===== config.mk =====
export PLATFORM = asap7
export DESIGN_NAME = double_pulse_rx
export DESIGN_NICKNAME = d
export VERILOG_FILES = /design/src/rtl/double_pulse_pkg.sv /design/src/rtl/sat_counter.sv /design/src/rtl/double_pulse_rx.sv
export SDC_FILE = /design/constraint.sdc
export NUM_CORES = 1
export LEC_CHECK = 0
export BUFFER_PORTS_ARGS = -buffer_cell BUFx2_ASAP7_75t_R
export CORE_ASPECT_RATIO = 1.4
export CORE_MARGIN = 0.5
export CORE_UTILIZATION = 55
export CORNER = BC
export CTS_CLUSTER_SIZE = 20
export DETAILED_ROUTE_END_ITERATION = 16
export HOLD_SLACK_MARGIN = 6.0
export PLACE_DENSITY = 0.8
export SYNTH_ARGS = -nofsm -noshare
export SYNTH_HDL_FRONTEND = slang
export SYNTH_HIERARCHICAL = 1
export SYNTH_MINIMUM_KEEP_SIZE = 0
export SYNTH_SLANG_ARGS = --single-unit

===== constraint.sdc =====
# times in ps, capacitances in fF
create_clock -name clk -period 346 [get_ports clk]
set_input_delay 34.6 -clock clk [delete_from_list [all_inputs] [get_ports clk]]
set_output_delay 34.6 -clock clk [all_outputs]
set_load 1 [all_outputs]

===== src/rtl/double_pulse_pkg.sv =====
// Shared definitions for the two-phase write-strobe receiver: FSM encoding,
// error-flag bit positions and default widths.
package double_pulse_pkg;

    typedef enum logic {
        StIdle  = 1'b0,
        StArmed = 1'b1
    } dp_state_e;

    localparam int unsigned ERR_OVERLAP = 0;
    localparam int unsigned ERR_ORPHAN  = 1;
    localparam int unsigned ERR_MISSING = 2;
    localparam int unsigned NUM_ERR     = 3;

    localparam int unsigned DEF_DATA_W   = 8;
    localparam int unsigned DEF_CNT_W    = 16;
    localparam int unsigned ERR_CNT_W    = 8;

endpackage


===== src/rtl/sat_counter.sv =====
// Saturating up-counter with synchronous reset and clear; a clear in the same
// cycle as an increment leaves the counter at 1.
module sat_counter #(
    parameter int unsigned W = 16
) (
    input  logic         clk,
    input  logic         reset,
    input  logic         clr,
    input  logic         inc,
    output logic [W-1:0] q
);

    logic [W-1:0] cnt_q, cnt_d;
    logic [W-1:0] base;

    always_comb begin
        base  = clr ? '0 : cnt_q;
        cnt_d = base;
        if (inc && (base != {W{1'b1}})) begin
            cnt_d = base + 1'b1;
        end
    end

    always_ff @(posedge clk) begin
        if (reset) begin
            cnt_q <= '0;
        end else begin
            cnt_q <= cnt_d;
        end
    end

    assign q = cnt_q;

endmodule


===== src/rtl/double_pulse_rx.sv =====
// Two-phase write-strobe receiver: master capture on phase 1, slave commit on
// phase 2, sticky protocol-error flags. Optional macro DOUBLE_PULSE_RX_ERR_CNT_EN adds err_cnt_o.
module double_pulse_rx
    import double_pulse_pkg::*;
#(
    parameter int unsigned        DATA_W   = DEF_DATA_W,
    parameter int unsigned        CNT_W    = DEF_CNT_W,
    parameter logic [DATA_W-1:0]  RST_DATA = '0
) (
    input  logic              clk,
    input  logic              reset,
    input  logic              ph1_i,
    input  logic              ph2_i,
    input  logic [DATA_W-1:0] data_i,
    input  logic              clear_i,
    output logic [DATA_W-1:0] data_o,
    output logic              valid_o,
    output logic              busy_o,
    output logic [CNT_W-1:0]  xfer_cnt_o,
`ifdef DOUBLE_PULSE_RX_ERR_CNT_EN
    output logic [ERR_CNT_W-1:0] err_cnt_o,
`endif
    output logic              err_overlap_o,
    output logic              err_orphan_o,
    output logic              err_missing_o,
    output logic              err_o
);

    dp_state_e           state_q, state_d;
    logic [DATA_W-1:0]   master_q, master_d;
    logic [DATA_W-1:0]   slave_q, slave_d;
    logic                valid_q, valid_d;
    logic [NUM_ERR-1:0]  err_q, err_d, err_ev;
    logic                xfer_inc;

    always_comb begin
        state_d  = state_q;
        master_d = master_q;
        slave_d  = slave_q;
        valid_d  = 1'b0;
        err_ev   = '0;
        xfer_inc = 1'b0;

        unique case (state_q)
            StIdle: begin
                if (ph1_i && !ph2_i) begin
                    master_d = data_i;
                    state_d  = StArmed;
                end else if (ph1_i && ph2_i) begin
                    err_ev[ERR_OVERLAP] = 1'b1;
                end else if (ph2_i) begin
                    err_ev[ERR_ORPHAN] = 1'b1;
                end
            end
            StArmed: begin
                if (!ph1_i && ph2_i) begin
                    slave_d  = master_q;
                    valid_d  = 1'b1;
                    xfer_inc = 1'b1;
                    state_d  = StIdle;
                end else if (ph1_i && ph2_i) begin
                    // Master contents are abandoned; they never reach the slave.
                    err_ev[ERR_OVERLAP] = 1'b1;
                    state_d             = StIdle;
                end else if (ph1_i) begin
                    err_ev[ERR_MISSING] = 1'b1;
                    master_d            = data_i;
                end else begin
                    err_ev[ERR_MISSING] = 1'b1;
                    state_d             = StIdle;
                end
            end
            default: state_d = StIdle;
        endcase

        err_d = (clear_i ? '0 : err_q) | err_ev;
    end

    always_ff @(posedge clk) begin
        if (reset) begin
            state_q  <= StIdle;
            master_q <= RST_DATA;
            slave_q  <= RST_DATA;
            valid_q  <= 1'b0;
            err_q    <= '0;
        end else begin
            state_q  <= state_d;
            master_q <= master_d;
            slave_q  <= slave_d;
            valid_q  <= valid_d;
            err_q    <= err_d;
        end
    end

    sat_counter #(
        .W (CNT_W)
    ) u_xfer_cnt (
        .clk   (clk),
        .reset (reset),
        .clr   (clear_i),
        .inc   (xfer_inc),
        .q     (xfer_cnt_o)
    );

`ifdef DOUBLE_PULSE_RX_ERR_CNT_EN
    sat_counter #(
        .W (ERR_CNT_W)
    ) u_err_cnt (
        .clk   (clk),
        .reset (reset),
        .clr   (clear_i),
        .inc   (|err_ev),
        .q     (err_cnt_o)
    );
`endif

    assign data_o        = slave_q;
    assign valid_o       = valid_q;
    assign busy_o        = (state_q == StArmed);
    assign err_overlap_o = err_q[ERR_OVERLAP];
    assign err_orphan_o  = err_q[ERR_ORPHAN];
    assign err_missing_o = err_q[ERR_MISSING];
    assign err_o         = |err_q;

endmodule


* Yosys cells after proc, flatten, opt, wreduce, memory -nomap -nowiden
Index checks and enable logic that the tools add are counted.
** Storage, ports and cells
- Bits of input ports :: 13
- Flip-flop bits (word level) :: 37
** Cells by class
- Add/sub/neg operators :: 1
- Reduce and logical (&&, ||, !) cells :: 9
- Eq/ne operators :: 5
- Bitwise operators :: 2
- Muxes and demuxes :: 25
** Operators with widths (count)
- 16-bit 2-to-1 mux :: 2
- 8-bit 2-to-1 mux :: 4
- 16-bit by 1-bit adder with 16-bit output, second input constant :: 1
- 16-bit != test, second input constant :: 1
- 8-bit one-hot mux with 2 select lines :: 1
- 1-bit 2-to-1 mux :: 14
- 2-bit != test, second input constant :: 4
- 1-bit logical AND :: 4
- 1-bit one-hot mux with 2 select lines :: 2
- 4-bit AND reduction :: 1
- 3-bit 2-to-1 mux :: 1
- 3-bit OR :: 1
- 3-bit OR reduction :: 1
- 1-bit zero test :: 2
- 2-bit 2-to-1 mux :: 1
- 2-bit AND reduction :: 1
- 1-bit NOT :: 1

* Depth between registers and ports, before layout
Gate-level depths: netlist of the first run.
- Depth after elaboration :: 6
- Depth in mapped cells :: 10
- Gate-level depth less buffers :: 7

* Modules after synthesis
Netlist of the first run, hierarchy kept.
** Modules (own cells, without submodules)
- sat_counter :: instances 1, sequential area each 4.666 um^2, cells each 126, area each 15.163 um^2
- double_pulse_rx :: instances 1, sequential area each 6.124 um^2, cells each 97, area each 13.064 um^2

* Worst setup path after synthesis of the first run
OpenSTA, ideal clock, no wires.
- Kind :: input -> register
- Start :: in ph2_i
- End :: reg u_xfer_cnt.cnt_q[11], in the netlist u_xfer_cnt/q[11]
- Path slack :: 116.1 ps
- Stages on the path :: 10
- Library setup time :: 10.1 ps
- Arrival :: 219.8 ps
- Cell sequence :: BUFx6f INVx4 OR3x1 BUFx6f INVx1 INVx1 OR4x1 BUFx6f OR2x2 OA211x2
** On the way
- Longest elaborated chain between the ends :: 5
** RTL lines
- from (decl) :: RTL line double_pulse_rx.sv:13 : input logic ph2_i,
- 1-bit logical AND :: RTL line double_pulse_rx.sv:56 : if (!ph1_i && ph2_i) begin
- 1-bit 2-to-1 mux :: RTL line double_pulse_rx.sv:56
- 1-bit 2-to-1 mux :: RTL line double_pulse_rx.sv:44 : unique case (state_q)
- 1-bit logical AND :: RTL line sat_counter.sv:19 : if (inc && (base != {W{1'b1}})) begin
- 16-bit 2-to-1 mux :: RTL line sat_counter.sv:19
- to (signal assigned) :: RTL line sat_counter.sv:28 : cnt_q <= cnt_d;
- to (decl) :: RTL line sat_counter.sv:13 : logic [W-1:0] cnt_q, cnt_d;
Every way passes these cells.
A chain may end at the register's enable or synchronous reset.

* Worst setup path after layout of the first run
- Start :: reg state_q, in the netlist busy_o
- End :: reg u_xfer_cnt.cnt_q[8], in the netlist u_xfer_cnt/q[8]
** On the way
- Longest elaborated chain between the ends :: 3
** RTL lines
- from (decl) :: RTL line double_pulse_rx.sv:29 : dp_state_e state_q, state_d;
- from (signal assigned) :: RTL line double_pulse_rx.sv:81 : state_q <= StIdle;
- from (signal assigned) :: RTL line double_pulse_rx.sv:87 : state_q <= state_d;
- 1-bit 2-to-1 mux :: RTL line double_pulse_rx.sv:44
- 1-bit logical AND :: RTL line sat_counter.sv:19
- 16-bit 2-to-1 mux :: RTL line sat_counter.sv:19
Every way passes these cells.

==> impl_metrics.ini, run 1 <==
[worst_setup_path]
crit_start = busy_o
r2r-start = busy_o
cp.required_ps = 373
worstPathArrival_ps = 248
worstSetupEndpointType = flop
start_kind = flop
worstSetupPathType = reg2reg
cp_max_fo = 9

[worst_hold_path]
min_path_type = in2reg
min_from = ph1_i

[floorplan]
row_count = 31
dieWidth_um = 7.054
core_area_um2 = 50.17
initial_core_util_pct = 56.26
io_pins = 43
dieArea_um2 = 66.84
die_height_um = 9.476

[flow_run]
cap_violations = 0

[clocking]
cts-htree-levels = 2
cts-root-buf = BUFx2
clkTransAtPathRegs_ps = 26
cts_hold_buf = 0
clk_path_buf_depth = 2
cts_sinks = 37
clk-insertion-delay-late_ps = 39
ctsResizeCount = 0
cts_tree = done
numCtsBuffers = 5
cts_setup_buffers = 0

[timing]
fin_skew_ps = 2.776
slew_headroom_pct = 76.98
tightest_slew_ps = 73.67
finalSetupViolations = 0
timing.fmax_mhz = 4532
fin_tns_setup_ps = 0
maxSlewViolCount = 0
fin_crit_sh_pct = 63.78
layout_min_cycle_time_ps = 220.7
setup_slack_ps = 125.3
rsz0062_at_grt = no
final-hold-violation-count = 0
holdWs_ps = 9.169

[route]
drcViolationCount = 0
wl_m3_um = 260
drtPass1Iterations = 2
wl_m4_um = 33
wl_per_cell_um = 1.511
viasPerCell = 6.492
vias = 2084
ant_nets = 0
m2_length_um = 176
drt_iter0_drc = 38
drt_wl_total_um = 485

[placed_design]
io_buffers = 42
routabilityCongestion = 0.5353
place_hpwl_um = 362.5
post-place-ws_ps = 93.98
dp.cells = 313
place_area_um2 = 31.67

[final_layout]
final_area_um2 = 32.41
final_common_cell = BUFx2
final_util_pct = 64.60
area_growth_pct = 14.82
final_cell_mix = BUFx2 (47), INVx1 (43), DFFHQNx1 (37)
diodes = 0
final_nets = 271
drive_above_1_share_pct = 33.98
final_cells = 321

[power]
power_frac_seq_pct = 56.8
finalPower_uw = 294.4
p_sw_share_pct = 25.74
p_int_uw = 218.6
ir_drop_uv = 1916
p_leak_nw = 18.13
p_comb_share_pct = 8.9
p_clk_share_pct = 34.3
power_density_mw_per_mm2 = 9084
p_sw_uw = 75.79

[status]
status = complete, no violations

[synthesis]
synth_area_um2 = 28.23
ys_seq_elements = 37
synth-seq-area-share_pct = 38.22
yosysUniqueCellTypes = 28
syn_inst = 223
ys_warn_count = 33
synth_area_per_cell_um2 = 0.1266
syn-num-nets = 236

[global_route]
grt_max_degree = 25
grt_pass1_vias = 1937
grt_overflow = 0
grt_pass1_wl_um = 815
grtUsageTotal_pct = 9.570
[registers in the layout, summed over array words and instances, names as in the netlist]
register and flops:
busy_o 1, master_q 8, err_q 3, valid_o 1
data_o 8, u_xfer_cnt/q 16
[final timing paths]
| path | cells after the start | end | slack [ps] |
|---|---|---|---|
| worst min-delay path | 2 | busy_o | 9 |
| worst min register to register | 1 | data_o[5] | 41 |
| worst max-delay path | 6 | u_xfer_cnt/q[8] | 125 |
| worst max register to register | 6 | u_xfer_cnt/q[8] | 125 |
[cells in the mapped netlist, drive strengths merged]
| cell | instances | area, um2 |
|---|---|---|
| BUF | 15 | 1.516 |
| OA211 | 12 | 1.400 |
| OA22 | 1 | 0.1458 |
| OA21 | 7 | 0.7144 |
| OR2 | 7 | 0.6124 |
| DFFHQN | 37 | 10.79 |
| AND3 | 7 | 0.6124 |
| AO22 | 2 | 0.2624 |
| AOI211 | 10 | 1.750 |
| OAI22 | 2 | 0.2916 |
| AO32 | 2 | 0.2333 |
| AO21 | 5 | 0.4374 |
| NOR3 | 8 | 1.283 |
| INV | 46 | 2.100 |
| OR5 | 7 | 0.8165 |
| OR3 | 16 | 1.400 |
| AND2 | 6 | 0.5249 |
| OAI21 | 2 | 0.2333 |
| AND5 | 1 | 0.1166 |
| NOR2 | 13 | 1.137 |
| OA31 | 1 | 0.2187 |
| AND4 | 9 | 0.9185 |
| OR4 | 7 | 0.7144 |
[layout make-up]
class	count	area [um2]
clock buffer	6	0.5978
clock inverter	2	0.1458
fill	271	17.76
inverter	46	2.100
multi-input combinational	125	13.82
sequential	37	10.79
tap	62	1.808
timing repair buffer	43	3.149
[cells by family (layout without fill, tap and decap cells)]
| kind of cell | count (synthesis) | after routing | synth area share [%] |
|---|---|---|---|
| and+or+nand+nor | 81 | 81 | 28.82 |
| buffers and inverters | 61 | 97 | 12.81 |
| AOI/OAI and AO/OA | 44 | 44 | 20.14 |
| DFF | 37 | 37 | 38.22 |
[layer usage]
layer	GRT usage [%]	share of wire, %	vias to the layer above
M7	0	0	-
M6	0	0	0
M5	3.426	3.3	0
M4	2.527	6.8	25
M3	21.28	54	112
M2	18.99	36	1107
M1	-	-	840
[power by group through the flow]
stage | Clock [mW] | Combinational, mW | Sequential, mW
2_1_floorplan | 0 | 0.0213 | 0.173
6_report | 0.101 | 0.0261 | 0.167
5_1_grt | 0.105 | 0.0274 | 0.168
3_5_place_dp | 0 | 0.0262 | 0.174
4_1_cts | 0.101 | 0.0263 | 0.167
3_3_place_gp | 0 | 0.0261 | 0.174
[worst max-delay path, stage by stage (launching register included)]
cell and delay, ps:
DFFHQNx1 47, OR3x1 26, INVx1 15, INVx1 25, OR4x1 52, OA22x2 31, NOR3x1 10
(Power assumes the default switching activity.)
==> run 2, diff against run 1 <==
==> constraint.sdc (replaced) <==
# times in ps, capacitances in fF
create_clock -name clk -period 230 [get_ports clk]
set_input_delay 23 -clock clk [delete_from_list [all_inputs] [get_ports clk]]
set_output_delay 23 -clock clk [all_outputs]
set_load 1 [all_outputs]
==> run 2 against run 1 <==
Effect of this change: via count down 0.48%; critical path depth down 2; worst setup slack worse by 100 ps; hold slack better by 0.47 ps; routed wire length down 1.4%; largest power group unchanged; fmax up 7.2%.
==> impl_metrics.ini, run 2 (synthesis results as in run 1) <==
[status]
status = complete, no violations

[timing]
layout_min_cycle_time_ps = 205.8
finalSetupViolations = 0
slew_headroom_pct = 78.86
timing.fmax_mhz = 4860
fin_skew_ps = 3.369
setup_slack_ps = 24.23
rsz0062_at_grt = no
tightest_slew_ps = 67.66
fin_tns_setup_ps = 0
maxSlewViolCount = 0
fin_crit_sh_pct = 89.47
holdWs_ps = 9.643
final-hold-violation-count = 0

[global_route]
grt_max_degree = 19
grt_pass1_vias = 2025
grtUsageTotal_pct = 9.725
grt_overflow = 0
grt_pass1_wl_um = 829

[worst_setup_path]
cp.required_ps = 258
start_kind = flop
cp_max_fo = 9
worstSetupEndpointType = flop
worstSetupPathType = reg2reg
worstPathArrival_ps = 234

[clocking]
clkTransAtPathRegs_ps = 27
cts_tree = done
clk_path_buf_depth = 2
cts_setup_buffers = 0
cts-root-buf = BUFx2
cts_sinks = 37
clk-insertion-delay-late_ps = 39
cts-htree-levels = 2
numCtsBuffers = 5

[final_layout]
largest_reg_flops = 16
diodes = 0
final_nets = 284
drive_above_1_share_pct = 37.13
final_cell_mix = BUFx2 (49), INVx1 (43), DFFHQNx1 (37)
final_area_um2 = 33.52
area_growth_pct = 18.75
final_common_cell = BUFx2

[power]
ir_drop_uv = 4508
p_leak_nw = 19.76
power_density_mw_per_mm2 = 13180

[flow_run]
cap_violations = 0

[route]
drtPass1Iterations = 2
vias = 2074
drcViolationCount = 0
wl_per_cell_um = 1.431
drt_iter0_drc = 46
drt_wl_total_um = 478
ant_nets = 0
viasPerCell = 6.210

[floorplan]
dieArea_um2 = 66.84
die_height_um = 9.476
row_count = 31
dieWidth_um = 7.054
core_area_um2 = 50.17
initial_core_util_pct = 56.26
io_pins = 43

[placed_design]
place_area_um2 = 32.63
place_hpwl_um = 369.7
routabilityCongestion = 0.5220
post-place-ws_ps = 22.54
io_buffers = 42

[worst_hold_path]
min_path_type = in2reg
-- run 2: cell types whose count changed in the layout (fill, tap and decap cells not counted), sizes merged --
| cell | delta |
|---|---|
| BUF | +13 |
-- run 2: area by class of cell --
cell class / instances / area (um2)
Tap cell: 62 / 1.808
Timing Repair Buffer: 56 / 4.257
Inverter: 46 / 2.100
Sequential cell: 37 / 10.79
Multi-Input combinational cell: 125 / 13.82
Fill cell: 295 / 16.65
Clock inverter: 2 / 0.1458
Clock buffer: 6 / 0.5978
-- run 2: repair_timing --
item	in CTS	in global routing
resized for setup	0	0
endpoints found under the hold margin	1	0
hold buffers	2	0
-- run 2: path summary, 6_finish.rpt --
| kind | end | slack [ps] | from | cells past startpoint |
|---|---|---|---|---|
| hold reg to reg | data_o[0] | 41 | data_o[0] | 1 |
| hold / removal | data_o[0] | 10 | reset | 2 |
| setup / recovery | u_xfer_cnt/q[10] | 24 | u_xfer_cnt/q[3] | 4 |
| setup reg to reg | u_xfer_cnt/q[10] | 24 | u_xfer_cnt/q[3] | 4 |
-- run 2: through the flow --
| step | total power, mW | instances | util [%] |
|---|---|---|---|
| 2_1_floorplan | 0.2929 | 223 | - |
| 3_3_place_gp | 0.3014 | 324 | 65.04 |
| 3_5_place_dp | 0.3017 | 324 | 65.04 |
| 4_1_cts | 0.4437 | 334 | 66.81 |
| 5_1_grt | 0.4538 | 334 | 66.81 |
| 6_report | 0.4418 | 334 | 66.81 |
-- run 2: report_power, final --
part / total [mW] / switching [mW] / internal (mW)
combinational: 0.0409 / 0.0224 / 0.0185
clock: 0.149 / 0.0856 / 0.0637
sequential: 0.252 / 0.00357 / 0.248
-- run 2: layer usage --
layer,wire length (um),up-vias,GRT usage (%)
M6,0,0,0
M2,171,1076,19.39
M3,262,109,22.01
M4,29,23,2.527
M1,-,866,-
M5,15,0,2.899
M7,0,-,0
-- run 2: worst max-delay path, cell delays in order (launching register included) --
cell,delay [ps]
DFFHQNx1,54
OR5x1,45
OR4x1,51
OR4x1,33
AOI211x1,11
==> run 3, diff against run 2 <==
--- a/config.mk
+++ b/config.mk
@@ -8,12 +8,13 @@
 export BUFFER_PORTS_ARGS = -buffer_cell BUFx2_ASAP7_75t_R
 export CORE_ASPECT_RATIO = 1.4
 export CORE_MARGIN = 0.5
-export CORE_UTILIZATION = 55
+export CORE_UTILIZATION = 50
 export CORNER = BC
 export CTS_CLUSTER_SIZE = 20
 export DETAILED_ROUTE_END_ITERATION = 16
+export GPL_ROUTABILITY_DRIVEN = 1
 export HOLD_SLACK_MARGIN = 6.0
-export PLACE_DENSITY = 0.8
+export PLACE_DENSITY = 0.77
 export SYNTH_ARGS = -nofsm -noshare
 export SYNTH_HDL_FRONTEND = slang
 export SYNTH_HIERARCHICAL = 1
==> constraint.sdc (replaced) <==
# times in ps, capacitances in fF
create_clock -name clk -period 175 [get_ports clk]
set_input_delay 17.5 -clock clk [delete_from_list [all_inputs] [get_ports clk]]
set_output_delay 17.5 -clock clk [all_outputs]
set_load 1 [all_outputs]
==> run 3 against run 2 <==
Effect of this change: the run now ends with negative setup slack unresolved; clock skew fell by 0.11 ps; clock power up 64%; sequential power is 31% higher; die area is 8.7% higher; flip-flop and latch count unchanged; total power rose by 44%; non-clock buffer count rose by 33; via count up 7.2%; combinational power grew 48%; critical endpoint is now u_xfer_cnt/q[12]; highest routed layer unchanged.
==> impl_metrics.ini, run 3 (synthesis results as in run 1) <==
[route]
wl_m3_um = 300
viasPerCell = 6.027
drt_wl_total_um = 539
drtPass1Iterations = 4
drcViolationCount = 0
wl_m4_um = 35
ant_nets = 0
m2_length_um = 183
vias = 2224
wl_per_cell_um = 1.461
drt_iter0_drc = 59

[clocking]
cts_sinks = 37
cts-htree-levels = 2
cts_tree = done
numCtsBuffers = 5
clk_path_buf_depth = 2
cts-root-buf = BUFx2
clk-insertion-delay-late_ps = 40
clkTransAtPathRegs_ps = 29

[worst_setup_path]
cpMostUsedCell = INVx5
cp_cell_sequence = OR3x2 > INVx5 > INVx5 > OR4x2 > BUFx3 > NOR3x1 > OA21x2
start_kind = flop
critical_path.top_delay_family = simple AND/OR/NAND/NOR gates
cp_max_fo = 6
critPathBufInv = 3
critPathSlowestCell = DFFHQNx1
worstPathArrival_ps = 208
critPathMaxStageDelay_ps = 42
worstSetupPathType = reg2reg
cp.required_ps = 208
worstSetupEndpointType = flop

[placed_design]
io_buffers = 42
post-place-ws_ps = -5.240
place_hpwl_um = 423.3
place_area_um2 = 35.74
routabilityCongestion = 0.4966

[worst_hold_path]
min_path_type = in2reg

[final_layout]
fill_cells = 292
area_growth_pct = 32.39
final_nets = 317
diodes = 0
final_area_um2 = 37.37
drive_above_1_share_pct = 46.23
final_cell_mix = BUFx2 (51), INVx1 (41), BUFx3 (37)
largest_reg_flops = 16
final_common_cell = BUFx2

[global_route]
grtUsageTotal_pct = 9.721
grt_max_degree = 19
grt_overflow = 0
grt_pass1_vias = 2202
grt_pass1_wl_um = 894

[timing]
finalSetupViolations = 2
layout_min_cycle_time_ps = 175.2
holdWs_ps = 7.909
fin_skew_ps = 3.258
fin_crit_sh_pct = 100.1
rsz0062_at_grt = yes
tightest_slew_ps = 47.61
final-hold-violation-count = 0
timing.fmax_mhz = 5708
slew_headroom_pct = 85.12
setup_slack_ps = -0.2032
fin_tns_setup_ps = -0.2947
maxSlewViolCount = 0

[floorplan]
die_height_um = 9.890
dieWidth_um = 7.350
dieArea_um2 = 72.69
row_count = 32
io_pins = 43
initial_core_util_pct = 52.16
core_area_um2 = 54.12

[status]
violations = negative setup slack
status = finished with violations

[power]
power_density_mw_per_mm2 = 17030
ir_drop_uv = 5097
p_leak_nw = 25.68
finalPower_uw = 636.3

[flow_run]
cap_violations = 0
-- run 3: worst register-to-register path, delay by kind of cell, from the launching register on --
family	cells	stage delay, ps
buffers and inverters	3	33
flip-flops	1	42
AND/OR/NAND/NOR	3	77
AO/OA/AOI/OAI	1	16
-- run 3: per-stage QoR --
stage	utilization, %	instances
3_5_place_dp	66.03	356
4_1_cts	68.40	368
2_1_floorplan	-	223
5_1_grt	69.05	369
6_report	69.05	369
3_3_place_gp	66.03	356
-- run 3: layout make-up --
cell class | count | area, um2 | area share (%)
well taps | 64 | 1.866 | 4.994
clock buffers | 6 | 0.8019 | 2.146
clock inverters | 2 | 0.1750 | 0.4682
multi-input cells | 125 | 14.04 | 37.57
flip-flops and latches | 37 | 10.80 | 28.91
repair buffers | 89 | 7.465 | 19.98
inverters | 46 | 2.216 | 5.931
-- run 3: layer usage --
layer	part of all wire [%]	global-route usage, %
M2	34	19.11
M5	3.7	3.209
M3	56	22.20
M7	0	0
M6	0	0
M4	6.5	2.051
-- run 3: path summary, 6_finish.rpt --
check                     endpoint      start  depth (start not counted)  slack [ps]
setup / recovery  u_xfer_cnt/q[12]     busy_o                          7        -0.2
hold / removal     u_xfer_cnt/q[7]    clear_i                          3           8
setup reg to reg  u_xfer_cnt/q[12]     busy_o                          7        -0.2
hold reg to reg          data_o[6]  data_o[6]                          1          42
-- run 3: where the power goes --
group | internal [mW] | total [mW] | switching, mW
Combinational | 0.0292 | 0.0606 | 0.0315
Clock | 0.123 | 0.245 | 0.122
Sequential | 0.326 | 0.330 | 0.00436
-- run 3: timing repair --
| item | CTS | global route |
|---|---|---|
| gates resized for setup | 1 | 4 |
| hold endpoints to repair | 7 | 0 |
| setup endpoints to repair | 2 | 9 |
| hold buffers | 4 | 0 |
| pin swaps | 2 | 10 |
| setup buffers | 0 | 1 |
